**src/rtl/dmem_pkg.sv**
```systemverilog
// Shared encodings for the data-memory lane controller: funct3 sizes and FSM states.
package dmem_pkg;
  localparam logic [2:0] F3_B  = 3'b000;
  localparam logic [2:0] F3_H  = 3'b001;
  localparam logic [2:0] F3_W  = 3'b010;
  localparam logic [2:0] F3_BU = 3'b100;
  localparam logic [2:0] F3_HU = 3'b101;

  typedef enum logic [1:0] {IDLE, RDWAIT, ERR, RESP} state_e;
endpackage

```
**src/rtl/load_extract.sv**
```systemverilog
// Picks the addressed byte/halfword out of an SRAM word and sign/zero-extends it.
module load_extract
  import dmem_pkg::*;
(
  input  logic [31:0] rdata_i,
  input  logic [1:0]  offset_i,
  input  logic [2:0]  funct3_i,
  output logic [31:0] data_o
);
  logic [31:0] lane;
  assign lane = rdata_i >> {offset_i, 3'b000};

  always_comb begin
    data_o = rdata_i;
    case (funct3_i)
      F3_B:    data_o = {{24{lane[7]}}, lane[7:0]};
      F3_H:    data_o = {{16{lane[15]}}, lane[15:0]};
      F3_BU:   data_o = {24'h0, lane[7:0]};
      F3_HU:   data_o = {16'h0, lane[15:0]};
      default: data_o = rdata_i;
    endcase
  end
endmodule

```
**src/rtl/dmem_lane_ctrl.sv**
```systemverilog
// Load/store lane controller: steers stores onto byte strobes, extends loads,
// and turns illegal/misaligned requests into error responses without touching memory.
module dmem_lane_ctrl
  import dmem_pkg::*;
#(
  parameter int ADDR_WIDTH = 10,
  parameter int SIZE       = 32
) (
  input  logic                  clk,
  input  logic                  reset,
  input  logic                  req_valid,
  output logic                  req_ready,
  input  logic                  req_we,
  input  logic [2:0]            req_funct3,
  input  logic [31:0]           req_addr,
  input  logic [SIZE-1:0]       req_wdata,
  output logic                  resp_valid,
  output logic [SIZE-1:0]       resp_rdata,
  output logic                  resp_err,
  output logic                  mem_en,
  output logic [3:0]            mem_we,
  output logic [ADDR_WIDTH-1:0] mem_addr,
  output logic [SIZE-1:0]       mem_wdata,
  input  logic [SIZE-1:0]       mem_rdata
);
  state_e          state_q, state_d;
  logic [2:0]      f3_q;
  logic [1:0]      off_q;
  logic [SIZE-1:0] rdata_q, rdata_d, ext;
  logic            err_q, err_d;
  logic            hs, legal, misal, req_err;
  logic [3:0]      strb;
  logic [SIZE-1:0] wsteer;
  logic            unused_addr;

  assign unused_addr = ^req_addr[31:ADDR_WIDTH+2];

  always_comb begin
    case (req_funct3)
      F3_B, F3_H, F3_W: legal = 1'b1;
      F3_BU, F3_HU:     legal = !req_we;
      default:          legal = 1'b0;
    endcase
    misal = ((req_funct3[1:0] == 2'b01) && req_addr[0]) ||
            ((req_funct3[1:0] == 2'b10) && (req_addr[1:0] != 2'b00));
    req_err = !legal || misal;
    case (req_funct3[1:0])
      2'b00: begin
        strb   = 4'b0001 << req_addr[1:0];
        wsteer = {4{req_wdata[7:0]}};
      end
      2'b01: begin
        strb   = req_addr[1] ? 4'b1100 : 4'b0011;
        wsteer = {2{req_wdata[15:0]}};
      end
      default: begin
        strb   = 4'b1111;
        wsteer = req_wdata;
      end
    endcase
  end

  assign req_ready  = (state_q == IDLE);
  assign hs         = req_valid && req_ready;
  assign mem_en     = hs && !req_err;
  assign mem_we     = (mem_en && req_we) ? strb : 4'b0000;
  assign mem_addr   = req_addr[ADDR_WIDTH+1:2];
  assign mem_wdata  = wsteer;
  // ERR is itself the error-response cycle, so errors answer at T+1 like stores.
  assign resp_valid = (state_q == ERR) || (state_q == RESP);
  assign resp_rdata = rdata_q;
  assign resp_err   = err_q;

  load_extract u_extract (
    .rdata_i  (mem_rdata),
    .offset_i (off_q),
    .funct3_i (f3_q),
    .data_o   (ext)
  );

  always_comb begin
    state_d = state_q;
    rdata_d = rdata_q;
    err_d   = err_q;
    case (state_q)
      IDLE: if (hs) begin
        if (req_err || req_we) begin
          rdata_d = '0;
          err_d   = req_err;
        end
        state_d = req_err ? ERR : (req_we ? RESP : RDWAIT);
      end
      RDWAIT: begin
        rdata_d = ext;
        err_d   = 1'b0;
        state_d = RESP;
      end
      ERR:     state_d = IDLE;
      RESP:    state_d = IDLE;
      default: state_d = IDLE;
    endcase
  end

  always_ff @(posedge clk or posedge reset) begin
    if (reset) begin
      state_q <= IDLE;
      f3_q    <= '0;
      off_q   <= '0;
      rdata_q <= '0;
      err_q   <= 1'b0;
    end else begin
      state_q <= state_d;
      rdata_q <= rdata_d;
      err_q   <= err_d;
      if (hs) begin
        f3_q  <= req_funct3;
        off_q <= req_addr[1:0];
      end
    end
  end
endmodule

```
**config.mk**
```make
export PLATFORM = ihp-sg13g2
export DESIGN_NAME = dmem_lane_ctrl
export DESIGN_NICKNAME = d
export VERILOG_FILES = /design/src/rtl/dmem_pkg.sv /design/src/rtl/load_extract.sv /design/src/rtl/dmem_lane_ctrl.sv
export SDC_FILE = /design/constraint.sdc
export NUM_CORES = 1
export LEC_CHECK = 0
export ABC_AREA = 1
export BUFFER_PORTS_ARGS = -buffer_cell sg13g2_buf_1
export CORE_MARGIN = 30
export CORE_UTILIZATION = 48
export CTS_CLUSTER_DIAMETER = 50
export DETAILED_ROUTE_END_ITERATION = 6
export HOLD_SLACK_MARGIN = 0.15
export PLACE_DENSITY = 0.85
export SLEW_MARGIN = 30
export SYNTH_ARGS = -nofsm -noshare
export SYNTH_HDL_FRONTEND = slang
export SYNTH_SLANG_ARGS = --single-unit
```
**constraint.sdc**
```tcl
create_clock -name clk -period 1.5 [get_ports clk]
set_input_delay 0 -clock clk [delete_from_list [all_inputs] [get_ports clk]]
set_output_delay 0 -clock clk [all_outputs]
set_load 0.02 [all_outputs]
```
==> qor.csv, run 1 <==
stage,metric,value,unit
place,pre_cts_slack,0.246,ns
critical_path,path_max_fanout,8,
routing,wl_metal2,9070,um
critical_path,critPathKind,in -> reg,
logic_synthesis,netlist.area_leader.share,35.1,%
clock_tree,ctsHtreeMaxLevel,3,
finish,areaGrowthSynthToFinish,33.5,%
timing,finalClockSkew,0.00758,ns
global_routing,grt_pass1_vias,3593,
routing,totalWireLength,18500,um
clock_tree,clock-sinks,40,
critical_path,ff2ff_path_depth,7,
power,ir_drop,15.8,mV
routing,vias_per_cell,5.64,
routing,dr.pass1.iters,5,
timing,fin_tns_setup,0,ns
logic_synthesis,synth.distinct_cells,22,
timing,final.min_clock_period,1.37,ns
clock_tree,clk_latency,0.23,ns
critical_path,required,1.61,ns
timing,drv_slew,0,
logic_synthesis,synth_area,0.00558,mm2
worst_hold_path,min-delay-start,req_wdata[7],
global_routing,grtUsageTotal,8.67,%
die,initial_core_util,49.0,%
critical_path,r2r-end,resp_rdata[1],
die,tapCellCount,0,
clock_tree,cts_tree,done,
logic_synthesis,syn_inst,451,
timing,drv_fanout,0,
place,portBuffers,144,
logic_synthesis,yosysWarnings,1,
clock_tree,cts-root-buf,buf_4,
finish,final_nets,762,
clock_tree,path_clk_slew,0.04,ns
timing,setup_violations,0,
critical_path,worstPathArrival,1.48,ns
finish,final_common_cell,buf_1,
global_routing,antenna_found_initial,0,
finish,drive_gt1_share,10.5,%
status,status,"complete, no violations",
critical_path,end_kind,register,
routing,top_layer_used,Metal5,
worst_hold_path,whs_endpoint,mem_wdata[7],
critical_path,start_kind,input port,
power,total_power,4.20,mW
finish,mostFrequentLayoutCells,"buf_1, nand2_1, dlygate4sd3_1, nand2_2, nand3_1",
timing,finalCritPeriodShare,91.4,%
timing,rsz0062_at_grt,false,
worst_hold_path,hold_depth,2,
timing,whs,0.193,ns
die,row_count,28,
logic_synthesis,synth-seq-cells,40,
power,power.density,564,mW/mm2
routing,wl_metal4,1500,um
timing,tightestPinTransition,0.279,ns
routing,vias,3704,
die,num_io_pins,185,
global_routing,grt-ovfl-total,0,
die,core_area,0.0114,mm2
timing,max_slew_margin,88.9,%
logic_synthesis,yosysSeqAreaShare,35.1,%
clock_tree,clock_path_buffers,2,
logic_synthesis,synth_area_per_cell,12.4,um2
global_routing,grt_pass1_wl,26800,um
worst_hold_path,hold_path.class,in -> out,
timing,fin_ws,0.129,ns
clock_tree,cts_buffers,9,
routing,postRouteAntennaNets,0,
job,cap_violations,0,
die,die_area,0.0281,mm2
critical_path,reg2reg_slack,0.14,ns
critical_path,r2r-start,f3_q[1],
routing,drt_iter0_drc,246,
logic_synthesis,synth.net_count,554,
timing,final-hold-violation-count,0,
die,die_w,168,um
routing,wl_metal3,7880,um
die,chipHeight,168,um
finish,num_antenna_cells,0,
logic_synthesis,synth_area_leaders,"dfrbpq_1, nand2_1, nand2_2",
routing,wl_per_cell,28.1,um
routing,drc_errors,0,
global_routing,grt_max_degree,9,
timing,timing.fmax,729,MHz
power,power_leakage,296,nW
place,dp_hpwl,13700,um
logic_synthesis,yosys.area.top_type,dfrbpq_1,
place,gp_congestion,0.621,
sequential cells by signal, summed over array words and instances (netlist names):
register and count:
f3_q 3, state_q 2, resp_err 1, resp_rdata 32, off_q 2
critical path: stages:
cell	delay, ns
dlygate4sd3_1	0.37
buf_1	0.14
buf_1	0.13
o21ai_1	0.07
nand2_2	0.11
o21ai_1	0.14
buf_8	0.13
buf_1	0.20
nand2_1	0.12
nand2_1	0.08
kinds of logic after synthesis:
group,share of synthesized area [%]
flops,35.1
mux,2.93
buf+inv,13.8
compound gates,8.33
simple gates,39.8
cell usage after synthesis:
library cell	count
a22oi_1	1
buf_4	1
nand2_1	134
o21ai_1	29
nor3_1	1
nor2_1	10
buf_16	3
dfrbpq_1	40
inv_2	2
a21oi_1	21
buf_8	4
nand2_2	50
nand2b_1	9
nand3_1	50
mux2_1	9
inv_1	42
nor2b_1	5
nor2b_2	1
buf_2	8
nand2b_2	1
buf_1	29
nor2_2	1
final cells by class:
class / instances / area [um2]
Clock buffer: 9 / 131
Fill cell: 599 / 3940
Inverter: 44 / 243
Multi-Input combinational cell: 322 / 2850
Sequential cell: 40 / 1960
Timing Repair Buffer: 242 / 2260
report_power, final:
part	switching (mW)	internal [mW]	total, mW
sequential	0.144	1.88	2.02
combinational	1.07	0.656	1.73
clock	0.232	0.220	0.452
total	1.44	2.75	4.20
worst max path at each step:
stage	startpoint	end	slack, ns
after detailed placement	off_q[0]	resp_rdata[25]	0.25
after CTS	f3_q[1]	resp_rdata[1]	0.06
after global placement	off_q[0]	resp_rdata[20]	0.25
after global routing	state_q[0]	mem_we[0]	0.03
after floorplan	state_q[1]	resp_rdata[10]	0.47
final	req_funct3[1]	resp_rdata[29]	0.13
timing repair:
action / in CTS / in global routing
hold endpoints to repair: 54 / 0
hold buffers: 52 / 0
setup endpoints to repair: 0 / 6
setup buffers: 0 / 3
gates resized for setup: 0 / 1
layer usage:
layer   up-vias  track usage, %
Metal1     1843               -
Metal2     1637            21.8
Metal3      218            13.2
Metal4        6           0.773
Metal5        -               0
per-stage QoR:
step                      util, %  std cells  cell area, um2
after CTS                    65.2        654            7420
final                        65.4        657            7440
after floorplan                 -        451            5580
after global placement       56.6        593            6440
after detailed placement     56.6        593            6440
after global routing         65.4        657            7440
No activity file was read; power rests on OpenSTA's default activity.
==> run 2, diff against run 1 <==
Clock period 1.5 ns to 1.3 ns, I/O delays scaled along.
==> run 2 against run 1 <==
- via count down 1.6%
- total power grew 15%
- clock skew decreased by 0.0037 ns
- non-clock buffer count rose by 4
- count of clock-buffer cells in the layout did not move
- sequential cell count unchanged
- highest routed layer is now Metal4
- routed wire length fell by 1.4%
- register-to-register slack barely moved
==> qor.csv, run 2 (synthesis results as in run 1) <==
stage,metric,value,unit,change
clock_tree,cts_tree,done,,unchanged
timing,fin_ws,0.0759,ns,was 0.129 ns
finish,fillCellCount,582,,was 599
clock_tree,path_clk_slew,0.04,ns,about the same
global_routing,grt_pass1_wl,26400,um,was 26800 um
power,switchingPower,1.64,mW,was 1.44 mW
finish,seqCellArea,0.00196,mm2,about the same
finish,multiInputGateArea,0.00286,mm2,was 0.00285 mm2
critical_path,required,1.41,ns,was 1.61 ns
routing,drc_errors,0,,unchanged
place,pre_cts_slack,0.103,ns,was 0.246 ns
finish,final_nets,766,,was 762
global_routing,grt-ovfl-total,0,,unchanged
die,num_io_pins,185,,unchanged
finish,mostFrequentLayoutCells,"buf_1, nand2_1, nand2_2, nand3_1, dlygate4sd3_1",,"was buf_1, nand2_1, dlygate4sd3_1, nand2_2, nand3_1"
global_routing,grtUsageTotal,8.58,%,was 8.67%
power,swShare,34.0,%,was 34.4%
critical_path,critPathKind,in -> reg,,unchanged
job,cap_violations,0,,unchanged
die,die_area,0.0281,mm2,unchanged
power,ir_drop,10.6,mV,was 15.8 mV
power,clockPowerShare,10.8,%,about the same
global_routing,grt_pass1_vias,3581,,was 3593
critical_path,path_max_fanout,8,,unchanged
power,p_seq_share,48.4,%,was 48.1%
timing,fin_tns_setup,0,ns,unchanged
routing,drt_iter0_drc,216,,was 246
timing,final-hold-violation-count,0,,unchanged
worst_hold_path,hold_path.class,in -> out,,unchanged
clock_tree,clock-sinks,40,,unchanged
timing,finalClockSkew,0.00393,ns,was 0.00758 ns
power,power.density,645,mW/mm2,was 564 mW/mm2
place,dp_hpwl,13700,um,about the same
clock_tree,ctsHtreeMaxLevel,3,,unchanged
timing,rsz0062_at_grt,false,,unchanged
timing,timing.fmax,817,MHz,
finish,drive_gt1_share,11.6,%,was 10.5%
die,die_w,168,um,unchanged
critical_path,worstPathArrival,1.33,ns,was 1.48 ns
finish,largest_reg_flops,32,,unchanged
timing,drv_slew,0,,unchanged
finish,areaGrowthSynthToFinish,34.1,%,was 33.5%
timing,finalCritPeriodShare,94.2,%,
die,core_area,0.0114,mm2,unchanged
place,gp_congestion,0.622,,was 0.621
routing,postRouteAntennaNets,0,,unchanged
die,chipHeight,168,um,unchanged
timing,final.min_clock_period,1.22,ns,
finish,num_antenna_cells,0,,unchanged
global_routing,antenna_found_initial,0,,unchanged
clock_tree,cts_buffers,9,,unchanged
routing,dr.pass1.iters,4,,was 5
timing,drv_fanout,0,,unchanged
power,power_leakage,297,nW,was 296 nW
clock_tree,clk_latency,0.22,ns,was 0.23 ns
routing,vias_per_cell,5.51,,was 5.64
power,total_power,4.82,mW,was 4.20 mW
routing,wl_per_cell,27.5,um,was 28.1 um
power,comb_power_share,40.9,%,was 41.1%
timing,tightestPinTransition,0.219,ns,was 0.279 ns
die,row_count,28,,unchanged
power,p_int,3.18,mW,was 2.75 mW
clock_tree,cts-root-buf,buf_4,,unchanged
die,initial_core_util,49.0,%,unchanged
place,portBuffers,144,,unchanged
routing,totalWireLength,18200,um,was 18500 um
critical_path,r2r-start,off_q[0],,was f3_q[1]
die,tapCellCount,0,,unchanged
routing,vias,3645,,was 3704
worst_hold_path,min-delay-start,req_wdata[4],,was req_wdata[7]
timing,setup_violations,0,,unchanged
status,status,"complete, no violations",,unchanged
clock_tree,clock_path_buffers,2,,unchanged
timing,whs,0.189,ns,was 0.193 ns
finish,final_common_cell,buf_1,,unchanged
global_routing,grt_max_degree,9,,unchanged
critical_path,critPathLaunch,req_funct3[0],,was req_funct3[1]
critical_path,start_kind,input port,,unchanged
timing,max_slew_margin,91.3,%,was 88.9%
critical_path,end_kind,register,,unchanged
[run 2: cell types whose count changed in the layout (fill, tap and decap cells not counted)]
cell | previous run | this run
dlygate4sd3_1 | 52 | 50
nor3_1 | 1 | 0
dfrbpq_2 | 0 | 1
nor3_2 | 0 | 1
buf_4 | 11 | 12
dfrbpq_1 | 40 | 39
buf_2 | 1 | 6
[run 2: power groups by stage]
stage / combinational, mW / sequential, mW / clock [mW]
finish: 1.97 / 2.33 / 0.520
global placement: 1.80 / 2.34 / 0
global route: 2.19 / 2.36 / 0.585
floorplan: 1.22 / 2.49 / 0
CTS: 1.95 / 2.33 / 0.527
detailed placement: 1.83 / 2.35 / 0
[run 2: timing repair]
item | 4_1_cts | 5_1_grt
endpoints found under the setup margin | 0 | 21
hold buffers | 50 | 0
endpoints found under the hold margin | 51 | 0
setup buffers | 0 | 1
gates resized for setup | 0 | 9
[run 2: metrics by stage]
stage	cells	cell area (um2)	utilization [%]
global route	661	7480	65.7
detailed placement	601	6490	57.1
finish	661	7480	65.7
global placement	601	6490	57.1
floorplan	451	5580	-
CTS	660	7440	65.4
[run 2: final timing paths]
kind	endpoint	slack, ns	cells past startpoint
max	resp_rdata[23]	0.08	11
max reg2reg	resp_rdata[17]	0.14	10
min in group asynchronous	resp_rdata[26]	0.50	3
max in group asynchronous	resp_rdata[30]	0.47	5
min	mem_wdata[4]	0.19	2
min reg2reg	resp_rdata[3]	0.29	2
[run 2: cell type report]
type / count / share of cell area, %
Clock buffer: 9 / 1.75
Multi-Input combinational cell: 322 / 38.2
Sequential cell: 40 / 26.2
Timing Repair Buffer: 246 / 30.6
Inverter: 44 / 3.25
[run 2: routing by layer]
layer | GRT usage (%) | share of wire (%) | wire [um] | vias to the layer above
Metal1 | - | - | - | 1847
Metal2 | 21.3 | 50 | 9110 | 1642
Metal3 | 13.4 | 44 | 7930 | 156
Metal4 | 0.552 | 6.4 | 1170 | 0
Metal5 | 0 | 0 | 0 | -
[run 2: worst max-delay path: stages]
cell and delay, ns:
dlygate4sd3_1 0.37, buf_1 0.09, inv_2 0.05, nand2b_2 0.06
o21ai_1 0.11, nand2_2 0.11, o21ai_1 0.16, buf_8 0.13
buf_1 0.14, nand2_2 0.07, nand2_2 0.04
==> run 3, diff against run 2 <==
Settings changed: GPL_TIMING_DRIVEN from default to 0.
==> run 3 against run 2 <==
- worst hold slack lost 0.032 ns
- global-route usage grew 0.15 points
- setup slack lost 0.055 ns
- first-iteration DRC count grew 27%
- core utilization grew 2.4 points
- largest cell class unchanged
- critical endpoint is now resp_rdata[2]
==> qor.csv, run 3 (synthesis results as in run 1) <==
stage,metric,value,unit,change
routing,totalWireLength,18600,um,was 18200 um
job,cap_violations,0,,unchanged
clock_tree,cts-root-buf,buf_4,,unchanged
timing,final.min_clock_period,1.28,ns,was 1.22 ns
routing,vias,3763,,was 3645
die,row_count,28,,unchanged
timing,final-hold-violation-count,0,,unchanged
global_routing,grt_pass1_wl,27200,um,was 26400 um
critical_path,required,1.41,ns,about the same
place,portBuffers,153,,was 144
finish,num_antenna_cells,0,,unchanged
clock_tree,clock_path_buffers,2,,unchanged
timing,drv_fanout,0,,unchanged
finish,areaGrowthSynthToFinish,39.1,%,was 34.1%
clock_tree,ctsHtreeMaxLevel,3,,unchanged
global_routing,grt_pass1_vias,3731,,was 3581
global_routing,grt-ovfl-total,0,,unchanged
die,die_area,0.0281,mm2,unchanged
finish,final_nets,788,,was 766
finish,fin_area,0.00775,mm2,was 0.00748 mm2
clock_tree,path_clk_slew,0.04,ns,about the same
die,num_io_pins,185,,unchanged
critical_path,critPathKind,reg -> reg,,was in -> reg
routing,wl_metal3,8400,um,was 7930 um
critical_path,crit_chain,buf_8 -> buf_8 -> buf_2 -> o21ai_1 -> buf_2 -> buf_4 -> a21oi_1 -> nand2_1 -> nand3_1 -> nand2_1,,was dlygate4sd3_1 -> buf_1 -> inv_2 -> nand2b_2 -> o21ai_1 -> nand2_2 -> o21ai_1 -> buf_8 -> buf_1 -> nand2_2 -> nand2_2
routing,wl_metal4,978,um,was 1170 um
critical_path,path_max_fanout,8,,unchanged
finish,largest_reg_flops,32,,unchanged
die,core_area,0.0114,mm2,unchanged
global_routing,grt_max_degree,9,,unchanged
critical_path,slowest_stage,dfrbpq_1,,was dlygate4sd3_1
place,placedCellCount,633,,was 601
power,ir_drop,11.9,mV,was 10.6 mV
status,status,"complete, no violations",,unchanged
timing,fin_ws,0.0208,ns,was 0.0759 ns
clock_tree,cts_tree,done,,unchanged
clock_tree,cts_buffers,9,,unchanged
power,power_leakage,275,nW,was 297 nW
routing,wl_metal2,9250,um,was 9110 um
routing,postRouteAntennaNets,0,,unchanged
finish,fillCellCount,614,,was 582
timing,setup_violations,0,,unchanged
finish,drive_gt1_share,14.6,%,was 11.6%
critical_path,start_kind,register,,was input port
die,die_w,168,um,unchanged
finish,final_cells,683,,was 661
critical_path,worstPathArrival,1.39,ns,was 1.33 ns
place,dp_hpwl,15300,um,was 13700 um
finish,mostFrequentLayoutCells,"buf_1, nand2_1, nand2_2, nand3_1, inv_1",,"was buf_1, nand2_1, nand2_2, nand3_1, dlygate4sd3_1"
routing,vias_per_cell,5.51,,about the same
timing,tightestPinTransition,0.316,ns,was 0.219 ns
routing,drt_iter0_drc,274,,was 216
routing,dr.pass1.iters,5,,was 4
timing,timing.fmax,782,MHz,was 817 MHz
place,post_dp_cell_area,0.00690,mm2,was 0.00649 mm2
worst_hold_path,hold_path.class,in -> out,,unchanged
critical_path,end_kind,register,,unchanged
clock_tree,clock-sinks,40,,unchanged
power,power.density,654,mW/mm2,was 645 mW/mm2
timing,whs,0.157,ns,was 0.189 ns
timing,drv_slew,0,,unchanged
timing,max_slew_margin,87.4,%,was 91.3%
global_routing,antenna_found_initial,0,,unchanged
finish,final_common_cell,buf_1,,unchanged
place,gp_congestion,0.625,,was 0.622
die,initial_core_util,49.0,%,unchanged
die,tapCellCount,0,,unchanged
global_routing,grtUsageTotal,8.72,%,was 8.58%
routing,drc_errors,0,,unchanged
critical_path,max_stage_delay,0.19,ns,was 0.37 ns
timing,fin_tns_setup,0,ns,unchanged
die,chipHeight,168,um,unchanged
routing,wl_per_cell,27.3,um,was 27.5 um
timing,finalCritPeriodShare,98.4,%,was 94.2%
place,pre_cts_slack,-0.179,ns,was 0.103 ns
clock_tree,clk_latency,0.23,ns,was 0.22 ns
timing,finalClockSkew,0.00256,ns,was 0.00393 ns
run 3: changes by cell type in the layout (fill, tap and decap cells not counted):
cell	change
nor2b_1	-1
inv_1	-1
dlygate4sd3_1	-10
buf_2	+13
inv_2	+1
buf_1	+11
buf_16	+3
nor2b_2	+1
buf_4	+2
buf_8	+3
run 3: routing by layer:
| layer | global-route usage [%] | share of wire [%] | vias up |
|---|---|---|---|
| Metal2 | 21.4 | 50 | 1690 |
| Metal1 | - | - | 1893 |
| Metal4 | 0.315 | 5.2 | 2 |
| Metal5 | 0 | 0.064 | - |
| Metal3 | 14.0 | 45 | 178 |
run 3: power breakdown:
part	internal [mW]	switching (mW)	total, mW
registers	2.17	0.150	2.32
clock network	0.253	0.262	0.515
logic	0.911	1.33	2.24
run 3: final timing paths:
| path | startpoint | end | slack [ns] | depth (start not counted) |
|---|---|---|---|---|
| max reg2reg | off_q[0] | resp_rdata[2] | 0.02 | 10 |
| min reg2reg | resp_rdata[6] | resp_rdata[6] | 0.29 | 2 |
| max | off_q[0] | resp_rdata[2] | 0.02 | 10 |
| min in group asynchronous | reset | resp_rdata[9] | 0.54 | 4 |
| max in group asynchronous | reset | resp_rdata[7] | 0.41 | 5 |
| min | req_addr[8] | mem_addr[6] | 0.16 | 2 |
run 3: final cells by class:
type	instances	area (um2)	area share, %
timing repair buffer	223	2020	26.1
sequential	40	1960	25.3
clock buffer	9	131	1.68
buffer	45	533	6.88
multi-input combinational	322	2860	36.9
inverter	44	245	3.16
run 3: what timing repair did:
action | 4_1_cts | 5_1_grt
pin swaps | 1 | 3
hold buffers | 40 | 0
setup endpoints to repair | 14 | 29
endpoints found under the hold margin | 40 | 0
resized for setup | 4 | 20
setup buffers | 1 | 0
run 3: critical path: cells and delay by family, from the launching register on:
family	cells	cell delay, ns
buf+inv	5	0.53
simple gates	3	0.24
compound gates	2	0.20
flops	1	0.19
run 3: per-stage QoR:
stage	total power, mW	utilization, %
floorplan	3.71	-
global placement	4.26	58.8
detailed placement	4.41	60.6
CTS	5.03	67.7
global route	5.37	68.1
finish	5.07	68.1
